### config.mk
export PLATFORM = asap7
export DESIGN_NAME = hazard_control_unit
export DESIGN_NICKNAME = d
export VERILOG_FILES = /design/src/rtl/hazard_control_unit.sv
export SDC_FILE = /design/constraint.sdc
export NUM_CORES = 1
export LEC_CHECK = 0
export BUFFER_PORTS_ARGS = -buffer_cell BUFx3_ASAP7_75t_R
export CAP_MARGIN = 20
export CELL_PAD_IN_SITES_DETAIL_PLACEMENT = 0
export CELL_PAD_IN_SITES_GLOBAL_PLACEMENT = 2
export CORE_AREA = 3 3 15.7 15.9
export CORNER = TC
export DETAILED_ROUTE_END_ITERATION = 16
export DIE_AREA = 0 0 18.7 18.9
export PLACE_DENSITY_LB_ADDON = 0.1
export SYNTH_ARGS = -nofsm -noshare
export SYNTH_HDL_FRONTEND = slang
export SYNTH_SLANG_ARGS = --single-unit
### constraint.sdc
# times in ps, capacitances in fF
create_clock -name clk -period 770 [get_ports clk]
set_input_delay 77 -clock clk [delete_from_list [all_inputs] [get_ports clk]]
set_output_delay 77 -clock clk [all_outputs]
set_load 1 [all_outputs]
### src/rtl/hazard_control_unit.sv
// -----------------------------------------------------------------------------
// hazard_control_unit
//
// Stall/flush controller for the RV32I pipeline. It sits beside the ID stage
// and handles these cases, highest priority first:
//   - the MUL/DIV occupancy freeze (the multi-cycle state machine is owned here)
//   - ALU result feeding an ID-resolved branch/JALR
//   - load result feeding an ID-resolved branch/JALR
//   - classic load-use
//   - branch misprediction flush
// It also keeps saturating stall and flush event counters.
//
// Parameters
//   REG_W        register-address width
//   MUL_LATENCY  total EX occupancy of MUL-class ops (>= 2)
//   DIV_LATENCY  total EX occupancy of DIV/REM-class ops (>= 2)
//   CNT_W        performance counter width
//
// Ports
//   clk, reset                      clock, synchronous active-high reset
//   idex_reg_write, idex_mem_read   ID/EX instruction writes rd / is a load
//   idex_rd                         ID/EX destination register
//   exmem_mem_read, exmem_rd        EX/MEM load flag and destination register
//   ifid_rs1, ifid_rs2              IF/ID source registers
//   id_branch, id_jalr              IF/ID holds a branch / JALR resolved in ID
//   id_resolve                      branch outcome valid this cycle
//   id_predicted, id_jump_taken     predicted and actual direction
//   ex_mc_start, ex_mc_div          multi-cycle op in EX; DIV (1) or MUL (0)
//   perf_clear                      clear both performance counters
//   pc_write, ifid_write,
//   idex_enable                     stage advance enables
//   bubble_id, bubble_mem           zero control entering ID/EX / EX/MEM
//   flush                           squash the IF/ID instruction
//   mc_busy                         registered: state machine is in BUSY
//   mc_done                         last occupancy cycle of the multi-cycle op
//   stall_count, flush_count        saturating event counters
// -----------------------------------------------------------------------------
module hazard_control_unit #(
  parameter int REG_W       = 5,
  parameter int MUL_LATENCY = 6,
  parameter int DIV_LATENCY = 7,
  parameter int CNT_W       = 32
) (
  input  logic             clk,
  input  logic             reset,
  input  logic             idex_reg_write,
  input  logic             idex_mem_read,
  input  logic [REG_W-1:0] idex_rd,
  input  logic             exmem_mem_read,
  input  logic [REG_W-1:0] exmem_rd,
  input  logic [REG_W-1:0] ifid_rs1,
  input  logic [REG_W-1:0] ifid_rs2,
  input  logic             id_branch,
  input  logic             id_jalr,
  input  logic             id_resolve,
  input  logic             id_predicted,
  input  logic             id_jump_taken,
  input  logic             ex_mc_start,
  input  logic             ex_mc_div,
  input  logic             perf_clear,
  output logic             pc_write,
  output logic             ifid_write,
  output logic             idex_enable,
  output logic             bubble_id,
  output logic             bubble_mem,
  output logic             flush,
  output logic             mc_busy,
  output logic             mc_done,
  output logic [CNT_W-1:0] stall_count,
  output logic [CNT_W-1:0] flush_count
);

  localparam int MAX_LAT = (MUL_LATENCY > DIV_LATENCY) ? MUL_LATENCY : DIV_LATENCY;
  // The counter is loaded with LAT-2 at most, so it never has to hold MAX_LAT.
  localparam int MC_W = (MAX_LAT > 2) ? $clog2(MAX_LAT) : 1;

  localparam logic [MC_W-1:0]  MUL_INIT = MC_W'(MUL_LATENCY - 2);
  localparam logic [MC_W-1:0]  DIV_INIT = MC_W'(DIV_LATENCY - 2);
  localparam logic [CNT_W-1:0] CNT_MAX  = '1;

  typedef enum logic {
    IDLE = 1'b0,
    BUSY = 1'b1
  } mc_state_e;

  mc_state_e        state_q, state_d;
  logic [MC_W-1:0]  cnt_q, cnt_d;
  logic [CNT_W-1:0] stall_count_q, stall_count_d;
  logic [CNT_W-1:0] flush_count_q, flush_count_d;

  // Hazard conditions. x0 is hard-wired to zero, so it never creates a
  // dependency.
  logic br;
  logic idex_match, exmem_match;
  logic freeze, alu_br, load_br, load_use, mispredict;

  assign br          = id_branch | id_jalr;
  assign idex_match  = (idex_rd  != '0) & ((idex_rd  == ifid_rs1) | (idex_rd  == ifid_rs2));
  assign exmem_match = (exmem_rd != '0) & ((exmem_rd == ifid_rs1) | (exmem_rd == ifid_rs2));

  assign freeze     = ((state_q == IDLE) & ex_mc_start) | ((state_q == BUSY) & (cnt_q != '0));
  assign alu_br     = idex_reg_write & br & idex_match;
  assign load_br    = exmem_mem_read & br & exmem_match;
  assign load_use   = idex_mem_read & idex_match;
  assign mispredict = id_resolve & (id_predicted ^ id_jump_taken);

  always_comb begin
    // NOTE: every output and next-state signal gets a default before any branch,
    // so no path through the block leaves a value unassigned (no latches).
    pc_write    = 1'b1;
    ifid_write  = 1'b1;
    idex_enable = 1'b1;
    bubble_id   = 1'b0;
    bubble_mem  = 1'b0;
    flush       = 1'b0;
    mc_done     = 1'b0;
    state_d     = state_q;
    cnt_d       = cnt_q;

    // One action per cycle. Flush is the lowest priority, so a mispredicted
    // branch held by a stall re-resolves once the stall clears.
    if (freeze) begin
      pc_write    = 1'b0;
      ifid_write  = 1'b0;
      idex_enable = 1'b0;
      bubble_mem  = 1'b1;
    end else if (alu_br | load_br | load_use) begin
      pc_write   = 1'b0;
      ifid_write = 1'b0;
      bubble_id  = 1'b1;
    end else if (mispredict) begin
      flush = 1'b1;
    end

    // Occupancy: start cycle + (LAT-2) counting cycles + one done cycle.
    unique case (state_q)
      IDLE: begin
        if (ex_mc_start) begin
          state_d = BUSY;
          cnt_d   = ex_mc_div ? DIV_INIT : MUL_INIT;
        end
      end
      BUSY: begin
        if (cnt_q != '0) begin
          cnt_d = cnt_q - MC_W'(1);
        end else begin
          mc_done = 1'b1;
          state_d = IDLE;
        end
      end
      default: state_d = IDLE;
    endcase

    // Counters saturate instead of wrapping; a clear beats an increment.
    stall_count_d = stall_count_q;
    flush_count_d = flush_count_q;
    if (perf_clear) begin
      stall_count_d = '0;
      flush_count_d = '0;
    end else begin
      if (!pc_write && stall_count_q != CNT_MAX) stall_count_d = stall_count_q + CNT_W'(1);
      if (flush && flush_count_q != CNT_MAX)     flush_count_d = flush_count_q + CNT_W'(1);
    end
  end

  always_ff @(posedge clk) begin
    // NOTE: sequential state uses non-blocking assignments so every register
    // samples the values that were present before the edge.
    if (reset) begin
      state_q       <= IDLE;
      cnt_q         <= '0;
      stall_count_q <= '0;
      flush_count_q <= '0;
    end else begin
      state_q       <= state_d;
      cnt_q         <= cnt_d;
      stall_count_q <= stall_count_d;
      flush_count_q <= flush_count_d;
    end
  end

  assign mc_busy     = (state_q == BUSY);
  assign stall_count = stall_count_q;
  assign flush_count = flush_count_q;

endmodule

==> Yosys cells after proc, flatten, opt, wreduce, memory -nomap -nowiden <==
Index checks and enable logic that the tools add are counted.
{ "totals": {"reg_bits": 68, "in_bits": 33, "output_inout_bits": 72, "word_cells": 59} }
{ "op_classes": {"n_addsub": 3, "eq_ne": 8, "mux": 18, "bitwise_logic": 18, "reduce_logical": 8} }
{ "op_table": {"columns": ["operator", "count"], "rows": [
  ["$add A32 B1 Y32 const B", 2],
  ["$ne A32 B32 Y1 const B", 2],
  ["$eq A5 B5 Y1", 4],
  ["$mux W1", 14],
  ["$and A1 B1 Y1", 10],
  ["$reduce_bool A5 Y1", 2],
  ["$mux W3", 2],
  ["$or A1 B1 Y1", 6],
  ["$pmux W3 S2", 1],
  ["$reduce_bool A3 Y1", 1],
  ["$sub A3 B1 Y3 const B", 1],
  ["$logic_and A1 B1 Y1", 2],
  ["$ne A2 B1 Y1 const B", 1],
  ["$ne A2 B2 Y1 const B", 1],
  ["$pmux W1 S2", 1],
  ["$reduce_and A2 Y1", 1],
  ["$reduce_or A2 Y1", 1],
  ["$logic_not A1 Y1", 1],
  ["$not A1 Y1", 1],
  ["$xor A1 B1 Y1", 1]
]} }

==> Depth between registers and ports, before layout <==
Gate-level depths: netlist of the first run.
{ "logic_depth": {"word_depth": 10, "ltp_mapped": 12, "depth_no_buf": 8} }

==> Least setup slack after synthesis of the first run <==
OpenSTA, ideal clock, no wires.
{ "synth_path": {"path_kind": "in2out", "from": "input exmem_rd[3]", "to": "output pc_write", "t_arrival_ps": 303.8, "setup_slack_ps": 389.2, "cell_stages": 9, "path_buffers": 4, "cell_sequence": "OR5x1 -> OA211x2 -> OA21x2 -> OR3x1 -> BUFx6f -> INVx4 -> BUFx12f -> BUFx6f -> BUFx2"} }
{ "synth_via": {"elab_chain_len": 8, "elab_cells_between_ends": 10, "cone_classes": "eq/ne (2); mux (2); bitwise (5); reduce/logical (1)"} }
{ "synth_rtl": {"columns": ["element", "line_no", "source"], "rows": [
  ["start: declaration", "50", "input logic [REG_W-1:0] exmem_rd,"],
  ["$eq A5 B5 Y1", "99", "assign exmem_match = (exmem_rd != '0) & ((exmem_rd == ifid_rs1) | (exmem_rd == ifid_rs2));"],
  ["$or A1 B1 Y1", "99", null],
  ["$and A1 B1 Y1 *", "99", null],
  ["$and A1 B1 Y1 *", "103", "assign load_br = exmem_mem_read & br & exmem_match;"],
  ["$or A1 B1 Y1 * (2 in series)", "127", "end else if (alu_br | load_br | load_use) begin"],
  ["$mux W1 * (2 in series)", null, null],
  ["end: declaration", "61", "output logic pc_write,"]
]} }
Mark *: on every way between the ends. The rest lies on a longest branch, timed or not.

==> Worst setup path in the final report of the first run <==
{ "layout_path": {"from": "register state_q (netlist: mc_busy)", "to": "output ifid_write"} }
{ "layout_via": {"elab_chain_len": 4, "elab_cells_between_ends": 5, "cone_classes": "mux (1); bitwise (4)"} }
{ "layout_rtl": {"columns": ["element", "line_no", "source"], "rows": [
  ["start: declaration", "86", "mc_state_e state_q, state_d;"],
  ["start signal: assignment", "175", "state_q <= state_d;"],
  ["$not A1 Y1", null, null],
  ["$and A1 B1 Y1", "101", "assign freeze = ((state_q == IDLE) & ex_mc_start) | ((state_q == BUSY) & (cnt_q != '0));"],
  ["$or A1 B1 Y1 *", "101", null],
  ["$mux W1 *", "122", "if (freeze) begin"],
  ["end: declaration", "62", "output logic ifid_write,"]
]} }
Marks and branches as above.

==> metrics, run 1 <==
worst slew pin tran between 150 and 200 ps; share of the synthesized area in the top cell type about 33%; Tcrit/Tclk final 69.7%; top library cells by usage in the layout, fill and taps aside 106 x BUFx3_ASAP7_75t_R, 77 x INVx1_ASAP7_75t_R, 68 x DFFHQNx1_ASAP7_75t_R; pin count of the biggest net entering global routing 60; setup bufs post-CTS 0; least setup slack across all paths after layout between 200 and 250 ps; power density relative to cell area 3250 mW/mm^2; number of global-route vias before repair around 4200; critical path start-end classification register to output pin; nets@finish between 500 and 600; global routing usage on M4 4.54%; worst setup timing slack at the placement stage around 280 ps; cell row count between 40 and 50; async set-or-reset flop fraction in the synthesized netlist 0%; count of input and output buffers 104; M3 layer usage reported by global route about a tenth; diode count 0; Worst Setup End Kind output pin; Mapped Area around 60 sq um; relative slew slack 46.9%; kind of start point of the critical path register; count of mapped cells out of synthesis 455; CTS Sinks 68; Post-Synthesis Net Count 488; setup skew after layout 4.23 ps; Hold Violations, Final 0; terminus of the critical flop-to-flop path stall_count[25]$_SDFFE_PP0P_; total leakage power about 0.067 uW; grt peak-use layer M2; Critical Path Sink ifid_write; setup total negative slack 0 ps; remaining design rule violation count 0; routing usage on M2 10.5%; clock latency reported for the late side of the worst-skew pair roughly 64 ps; die area about 350 sq um; most common flop cell mapped by yosys DFFHQNx1_ASAP7_75t_R; routability congestion estimate between 0.5 and 0.6; fmax roughly 1.9 GHz; global router's overall resource usage 5.33%; number of levels the H-tree was split into 3; result of the run complete, no violations; R2R Setup Slk approximately 320 ps; shortest clock period the worst path allows after layout roughly 540 ps; Post-Synthesis Mean Instance Area 0.132 sq um; antenna violation net count after detailed routing 0; dominant cell type by area after synthesis DFFHQNx1_ASAP7_75t_R; synthesized flop and latch total 68; area of the core region 157 sq um; Num CTS Buffers 9; Reg-to-Reg Start mc_busy$_SDFF_PP0_; number of iterations in the first detailed-routing pass 4; Die X 18.7 microns; share of final-layout standard cells stronger than drive strength 1 between 30% and 40%; setup violators final 0; number of cells on the worst reg-to-reg path 9; Routed Wire Length 1.57 mm; Congestion Overflow GR 0; average routed wire per standard cell ~2.4 microns; Hold Path Depth 2; data arrival time of the critical path 460 ps; clock tree from TritonCTS built; layout filler cell count 841; global-route wire length before repair between 2 and 2.5 mm; Worst Path Max Fanout 59; clock transition at the registers of the reported paths ~22 ps; final worst hold slack roughly 27 ps; setup repair after global routing missed its margin false; Initial Util between 30% and 40%; number of unique standard cell types used by synthesis 35; routed via count approximately 4500; DIE HEIGHT 18.9 microns; commonest non-fill, non-tap cell in the layout BUFx3_ASAP7_75t_R; worst setup path startpoint mc_busy$_SDFF_PP0_; required time of the critical path between 600 and 700 ps; number of DRC violations after detailed-routing iteration 0 80; share of the yosys chip area belonging to registers about a third; CTS-repair resized insts 0; path category of the worst min-delay check primary input to register; clock root buffer BUFx4_ASAP7_75t_R; maximum buffer depth of the clock tree 2; largest vdd supply drop between 0.7 and 0.8 mV; Top Ports ~110; ratio of routed vias to standard cells 6.91; main area contributors after synthesis DFFHQNx1_ASAP7_75t_R 33%, AO31x2_ASAP7_75t_R 6.2%, INVx1_ASAP7_75t_R 5.6%, XNOR2x2_ASAP7_75t_R 5.6%, OR3x1_ASAP7_75t_R 5.1%; synth warn 1; area added between synthesis and finish 19.3%; number of buffers inserted for hold repair after clock tree synthesis 0; max cap viols 0; dpl hpwl 1.20 mm; max-slew violation count 0
-- critical path, cell delays in order (launching register included) --
cell and delay, ps:
DFFHQNx1_ASAP7_75t_R 73, INVx3_ASAP7_75t_R 19, AND4x2_ASAP7_75t_R 41, AO21x1_ASAP7_75t_R 36, INVx4_ASAP7_75t_R 13, OR3x1_ASAP7_75t_R 28, BUFx3_ASAP7_75t_R 41, INVx4_ASAP7_75t_R 84
BUFx3_ASAP7_75t_R 41
-- cell type report --
class / count / area [sq um] / share of cell area [%]
Clock buffer: 15 / 2.07 / 2.90
Clock inverter: 1 / 0.0729 / 0.102
Inverter: 80 / 3.62 / 5.06
Multi-Input combinational cell: 282 / 33.7 / 47.2
Sequential cell: 68 / 19.8 / 27.8
Tap cell: 92 / 2.68 / 3.76
Timing Repair Buffer: 107 / 9.42 / 13.2
-- cell families after synthesis --
| group | Yosys count | synth area share [%] |
|---|---|---|
| buf+inv | 105 | 10.6 |
| simple gates | 146 | 23.4 |
| xor+xnor | 22 | 5.89 |
| flops | 68 | 33.1 |
| compound gates | 114 | 27.0 |
-- cell usage after synthesis (all sizes together) (11+ instances only) --
cell     n
INV     80
DFFHQN  68
OR3     35
OR4     30
BUF     25
AND3    23
OA211   23
XNOR2   21
NOR2    18
AO21    16
AO31    16
OAI21   14
AOI21   12
OR2     12
OA21    11
OR5     11
-- sequential cells by signal (all words and copies together) (netlist names) --
| signal | flops |
|---|---|
| cnt_q | 3 |
| stall_count | 32 |
| flush_count | 32 |
| mc_busy | 1 |
-- layer usage --
layer	vias up	wire length (microns)
M1	1800	-
M2	2360	572
M3	227	674
M4	67	248
M5	0	73
M6	0	0
M7	-	0
-- stage by stage --
stage               util, %  total power [uW]  instances  area [sq um]
floorplan                 -               142        455          59.9
global placement       44.1               146        628          69.1
detailed placement     44.1               146        629          69.3
CTS                    45.5               234        645          71.4
global route           45.5               239        645          71.4
finish                 45.5               232        645          71.4
-- where the power goes --
part | internal [uW] | switching (uW) | total (uW)
Sequential | 105 | 1.06 | 106
Clock | 51.1 | 39.7 | 90.8
Combinational | 14.2 | 21.2 | 35.4
-- worst min path at each step --
stage | startpoint | end | slack [ps]
after CTS | reset | cnt_q[0]$_SDFFE_PP0P_ | 25
after global placement | stall_count[8]$_SDFFE_PP0P_ | stall_count[8]$_SDFFE_PP0P_ | 57
after global routing | reset | cnt_q[0]$_SDFFE_PP0P_ | 23
final | reset | cnt_q[0]$_SDFFE_PP0P_ | 27
after detailed placement | stall_count[8]$_SDFFE_PP0P_ | stall_count[8]$_SDFFE_PP0P_ | 57
after floorplan | stall_count[8]$_SDFFE_PP0P_ | stall_count[8]$_SDFFE_PP0P_ | 54
Note: power is estimated with default switching activity, not from simulation.
==> inputs of run 2 (changes only) <==
- CORE_AREA: 3 3 15.7 15.9 -> 3 3 16.2 16.4
- DIE_AREA: 0 0 18.7 18.9 -> 0 0 19.2 19.4
- clock period: 770 -> 530 ps (I/O delays scaled with it)
==> metrics, run 2 (same netlist as run 1, synthesis figures left out) <==
result of the run complete, no violations; Slowest-stage cell, CP DFFHQNx1_ASAP7_75t_R; Top Ports 105 (unchanged); worst slew pin tran 188 ps (+18.0 ps); area added between synthesis and finish 18.5%; Hold Violations, Final 0 (unchanged); Worst Setup End Kind output pin; number of iterations in the first detailed-routing pass 4 (unchanged); Routed Wire Length 1.60 mm (+2.1%); dpl hpwl 1.23 mm (+2.5%); max-slew violation count 0 (unchanged); relative slew slack 41.3% (-5.6 points); setup violators final 0 (unchanged); CTS-repair resized insts 0 (unchanged); diode count 0 (unchanged); remaining design rule violation count 0 (unchanged); Final Total Pwr 306 uW (+32%); Bufs and invs on worst path 4 (-1); routed via count 4458 (+0.090%); clock tree from TritonCTS built; count of input and output buffers 104 (unchanged); number of levels the H-tree was split into 3 (unchanged); largest vdd supply drop 1.24 mV (+73%); critical path start-end classification register to output pin; shortest clock period the worst path allows after layout 458 ps; total leakage power 0.0661 uW (-1.7%); number of DRC violations after detailed-routing iteration 0 72 (-10%); clock root buffer BUFx4_ASAP7_75t_R; sequential power share 50.3% (+4.7 points); number of cells on the worst reg-to-reg path 7 (-2); die area 372 sq um (+5.4%); number of global-route vias before repair 4262 (+0.50%); kind of start point of the critical path register; least setup slack across all paths after layout 72.0 ps (-161 ps); number of buffers inserted for hold repair after clock tree synthesis 0 (unchanged); largest delay contributor family on the critical path buffers and inverters; sw frac 28.6% (+1.9 points); maximum buffer depth of the clock tree 2 (unchanged); M2 routed wirelength after detailed routing 633 microns (+11%); share of final-layout standard cells stronger than drive strength 1 39.9% (+0.11 points); worst setup timing slack at the placement stage 118 ps (-162 ps); setup repair after global routing missed its margin false; NetSw 87.5 uW (+41%); series of cell instances along the critical path INVx3 > AND4x2 > AO21x1 > INVx4 > OR3x1 > INVx4 > BUFx3; amount of wire on M4 after detailed routing 210 microns (-15%); global router's overall resource usage 5.07% (-0.27 points); routability congestion estimate 0.548 (+5.4%); setup skew after layout 4.81 ps (+0.574 ps); final worst hold slack 4.87 ps (-21.8 ps); clock transition at the registers of the reported paths 22 ps (about the same); CP most frequent cell INVx4_ASAP7_75t_R; Hold Path Depth 2 (unchanged); Tcrit/Tclk final between 80 and 90%; Congestion Overflow GR 0 (unchanged); fmax between 2 and 2.5 GHz; clock latency reported for the late side of the worst-skew pair 64 ps (about the same); part of the total power dissipated in the clock network 32.8% (-6.3 points); path category of the worst min-delay check primary input to register; antenna violation net count after detailed routing 0 (unchanged); ratio of routed vias to standard cells 6.86 (-0.68%); area of the core region 171 sq um (+8.8%); nets@finish 582 (+0.17%); non-filler cells in the finished layout 650 (+0.78%); Initial Util 35.1% (-3.1 points); average routed wire per standard cell 2.46 microns (+1.3%); DIE HEIGHT 19.4 microns (+2.6%); data arrival time of the critical path 405 ps (-55 ps); setup total negative slack 0 ps (unchanged); Die X 19.2 microns (+2.7%); max cap viols 0 (unchanged); pin count of the biggest net entering global routing 60 (unchanged); setup bufs post-CTS 0 (unchanged); CTS Sinks 68 (unchanged); cell row count 48 (+4.3%); Num CTS Buffers 9 (unchanged); logic depth of the worst setup path including buffers 7 (-1); global-route wire length before repair 2.39 mm (about the same); required time of the critical path 477 ps (-216 ps); dpl cells 634 (+0.79%); power density relative to cell area 4310 mW/mm^2 (+33%); top library cells by usage in the layout, fill and taps aside 108 x BUFx3_ASAP7_75t_R, 77 x INVx1_ASAP7_75t_R, 68 x DFFHQNx1_ASAP7_75t_R; Worst Path Max Fanout 59 (unchanged); commonest non-fill, non-tap cell in the layout BUFx3_ASAP7_75t_R; highest cell delay on the worst timing path 73 ps (-11 ps); Internal 219 uW (+28%); M3 layer wire length in the routed design 682 microns (+1.2%); part of the total power dissipated in combinational logic 16.9% (+1.7 points)
-- run 2: power by group through the flow --
| stage | Sequential, uW | Clock, uW | Combinational [uW] |
|---|---|---|---|
| finish | 154 | 100 | 51.8 |
| global route | 154 | 108 | 54.5 |
| CTS | 154 | 103 | 52.5 |
| detailed placement | 160 | 0 | 52.4 |
| global placement | 160 | 0 | 52.3 |
| floorplan | 160 | 0 | 46.3 |
-- run 2: worst paths after layout --
check / start / slack [ps] / to
setup / recovery: mc_busy$_SDFF_PP0_ / 72 / pc_write
hold / removal: reset / 5 / cnt_q[0]$_SDFFE_PP0P_
setup reg to reg: flush_count[0]$_SDFFE_PP0P_ / 114 / flush_count[23]$_SDFFE_PP0P_
hold reg to reg: stall_count[8]$_SDFFE_PP0P_ / 56 / stall_count[8]$_SDFFE_PP0P_
-- run 2: cell type report --
| cell class | instances | area [sq um] |
|---|---|---|
| Fill cell | 907 | 99.8 |
| Multi-Input combinational cell | 282 | 33.7 |
| Sequential cell | 68 | 19.8 |
| Timing Repair Buffer | 108 | 9.45 |
| Inverter | 80 | 3.62 |
| Tap cell | 96 | 2.80 |
| Clock buffer | 15 | 1.44 |
| Clock inverter | 1 | 0.0729 |
-- run 2: through the flow --
step / instance area (sq um) / util [%]
floorplan: 59.9 / -
global placement: 69.4 / 40.7
detailed placement: 69.4 / 40.7
CTS: 70.9 / 41.5
global route: 70.9 / 41.5
finish: 70.9 / 41.5
-- run 2: metal layers --
metal / vias to the layer above / global-route usage [%]
M6: 0 / 0
M4: 69 / 3.83
M2: 2371 / 10.2
M5: 2 / 2.06
M3: 214 / 8.97
M1: 1802 / -
M7: - / 0
==> inputs of run 3 (changes only) <==
==> constraint.sdc (replaced) <==
# times in ps, capacitances in fF
create_clock -name clk -period 530 [get_ports clk]
set_input_delay 79.5 -clock clk [delete_from_list [all_inputs] [get_ports clk]]
set_output_delay 79.5 -clock clk [all_outputs]
set_load 1 [all_outputs]
==> metrics, run 3 (same netlist as run 1, synthesis figures left out) <==
Hold Violations, Final 0 (unchanged); clock tree from TritonCTS built; global routing usage on M4 4.23% (+0.41 points); highest cell delay on the worst timing path 73 ps (about the same); average routed wire per standard cell 2.47 microns (+0.41%); number of DRC violations after detailed-routing iteration 0 73 (+1.4%); worst setup timing slack at the placement stage 103 ps (-14.8 ps); amount of wire on M4 after detailed routing 236 microns (+12%); CTS-repair resized insts 0 (unchanged); routed via count 4509 (+1.1%); M3 layer usage reported by global route 9.15% (+0.18 points); Initial Util 35.1% (unchanged); shortest clock period the worst path allows after layout 474 ps (+16.2 ps); routability congestion estimate 0.534 (-2.6%); number of buffers inserted for hold repair after clock tree synthesis 0 (unchanged); data arrival time of the critical path 395 ps (-10 ps); Bufs and invs on worst path 4 (unchanged); setup total negative slack 0 ps (unchanged); clock root buffer BUFx4_ASAP7_75t_R; remaining design rule violation count 0 (unchanged); Congestion Overflow GR 0 (unchanged); M2 routed wirelength after detailed routing 610 microns (-3.6%); clock latency reported for the late side of the worst-skew pair 64 ps (about the same); number of iterations in the first detailed-routing pass 4 (unchanged); setup skew after layout 4.96 ps (+0.151 ps); least setup slack across all paths after layout 55.8 ps (-16.2 ps); Reg-to-Reg Start flush_count[0]$_SDFFE_PP0P_; diode count 0 (unchanged); pin count of the biggest net entering global routing 50 (-17%); Worst Setup End Kind output pin; layout filler cell count 892 (-1.7%); ratio of routed vias to standard cells 6.93 (+0.99%); setup violators final 0 (unchanged); grt peak-use layer M2; fmax 2.11 GHz (-3.4%); post-route cell area 71.9 sq um (+1.4%); setup repair after global routing missed its margin false; result of the run complete, no violations; count of input and output buffers 104 (unchanged); commonest non-fill, non-tap cell in the layout BUFx3_ASAP7_75t_R; final core utilization 42.1% (+0.58 points); largest delay contributor family on the critical path buffers and inverters; critical path start-end classification register to output pin; routing usage on M2 10.0% (-0.17 points); Slowest-stage cell, CP DFFHQNx1_ASAP7_75t_R; required time of the critical path 451 ps (-26 ps); Routed Wire Length 1.61 mm (+0.56%); number of global-route vias before repair 4255 (-0.16%); setup bufs post-CTS 0 (unchanged); path category of the worst min-delay check primary input to register; max-slew violation count 0 (unchanged); die area 372 sq um (unchanged); kind of start point of the critical path register; Top Ports 105 (unchanged); max cap viols 0 (unchanged); Hold Path Origin reset; total leakage power 0.0678 uW (+2.6%); CTS Sinks 68 (unchanged); largest vdd supply drop 2.12 mV (+70%); series of cell instances along the critical path INVx3 > AND4x2 > AO21x1 > INVx4 > OR3x1 > INVx4 > BUFx3; dpl hpwl 1.25 mm (+1.4%); Worst Path Max Fanout 49 (-17%); share of final-layout standard cells stronger than drive strength 1 40.0% (+0.11 points); relative slew slack 47.6% (+6.3 points); power density relative to cell area 4900 mW/mm^2 (+13%); Tcrit/Tclk final 89.5% (+3.1 points); DIE HEIGHT 19.4 microns (unchanged); top library cells by usage in the layout, fill and taps aside 109 x BUFx3_ASAP7_75t_R, 77 x INVx1_ASAP7_75t_R, 68 x DFFHQNx1_ASAP7_75t_R; CP most frequent cell INVx4_ASAP7_75t_R; clock transition at the registers of the reported paths 23 ps (about the same); non-filler cells in the finished layout 651 (+0.15%); number of levels the H-tree was split into 3 (unchanged); worst setup path startpoint mc_busy$_SDFF_PP0_; area added between synthesis and finish 20.1%; maximum buffer depth of the clock tree 2 (unchanged); global router's overall resource usage 5.08% (+0.012 points); Die X 19.2 microns (unchanged); M3 layer wire length in the routed design 699 microns (+2.5%); instance area after placement 69.5 sq um (+0.13%); Num CTS Buffers 9 (unchanged); antenna violation net count after detailed routing 0 (unchanged); cell row count 48 (unchanged); nets@finish 583 (+0.17%); dpl cells 635 (+0.16%); global-route wire length before repair 2.40 mm (+0.46%); worst slew pin tran 168 ps (-20.3 ps); area of the core region 171 sq um (unchanged)
-- run 3: cell types whose count changed in the layout (fill, tap and decap cells not counted) --
cell and delta:
BUFx2_ASAP7_75t_R -3, BUFx3_ASAP7_75t_R +1, BUFx4f_ASAP7_75t_R +1, BUFx10_ASAP7_75t_R +1, INVx3_ASAP7_75t_R -1, BUFx24_ASAP7_75t_R +2
-- run 3: layer usage --
| metal | vias to the layer above | share of wire (%) |
|---|---|---|
| M7 | - | 0 |
| M6 | 0 | 0 |
| M5 | 0 | 4.0 |
| M4 | 65 | 15 |
| M3 | 213 | 43 |
| M2 | 2427 | 38 |
| M1 | 1804 | - |
-- run 3: final cells by class --
class	instances	area [sq um]	area share [%]
multi-input cells	282	33.7	46.9
flip-flops and latches	68	19.8	27.6
repair buffers	109	9.54	13.3
clock buffers	16	2.42	3.36
inverters	80	3.62	5.03
well taps	96	2.80	3.89
-- run 3: per-stage QoR --
step | hold slack [ps] | total power, uW
2_1_floorplan | 54.1 | 207
3_3_place_gp | 56.4 | 214
3_5_place_dp | 57.1 | 214
4_1_cts | 29.5 | 355
5_1_grt | 27.2 | 362
6_report | 31.5 | 352
-- run 3: power by group --
part	internal, uW	switching (uW)
Combinational	21.1	31.3
Clock	87.8	57.9
Sequential	152	1.55
-- run 3: final timing paths --
kind	endpoint	slack, ps	depth (start not counted)
setup / recovery	pc_write	56	7
hold / removal	cnt_q[0]$_SDFFE_PP0P_	31	2
setup reg to reg	flush_count[28]$_SDFFE_PP0P_	123	7
hold reg to reg	flush_count[6]$_SDFFE_PP0P_	57	1
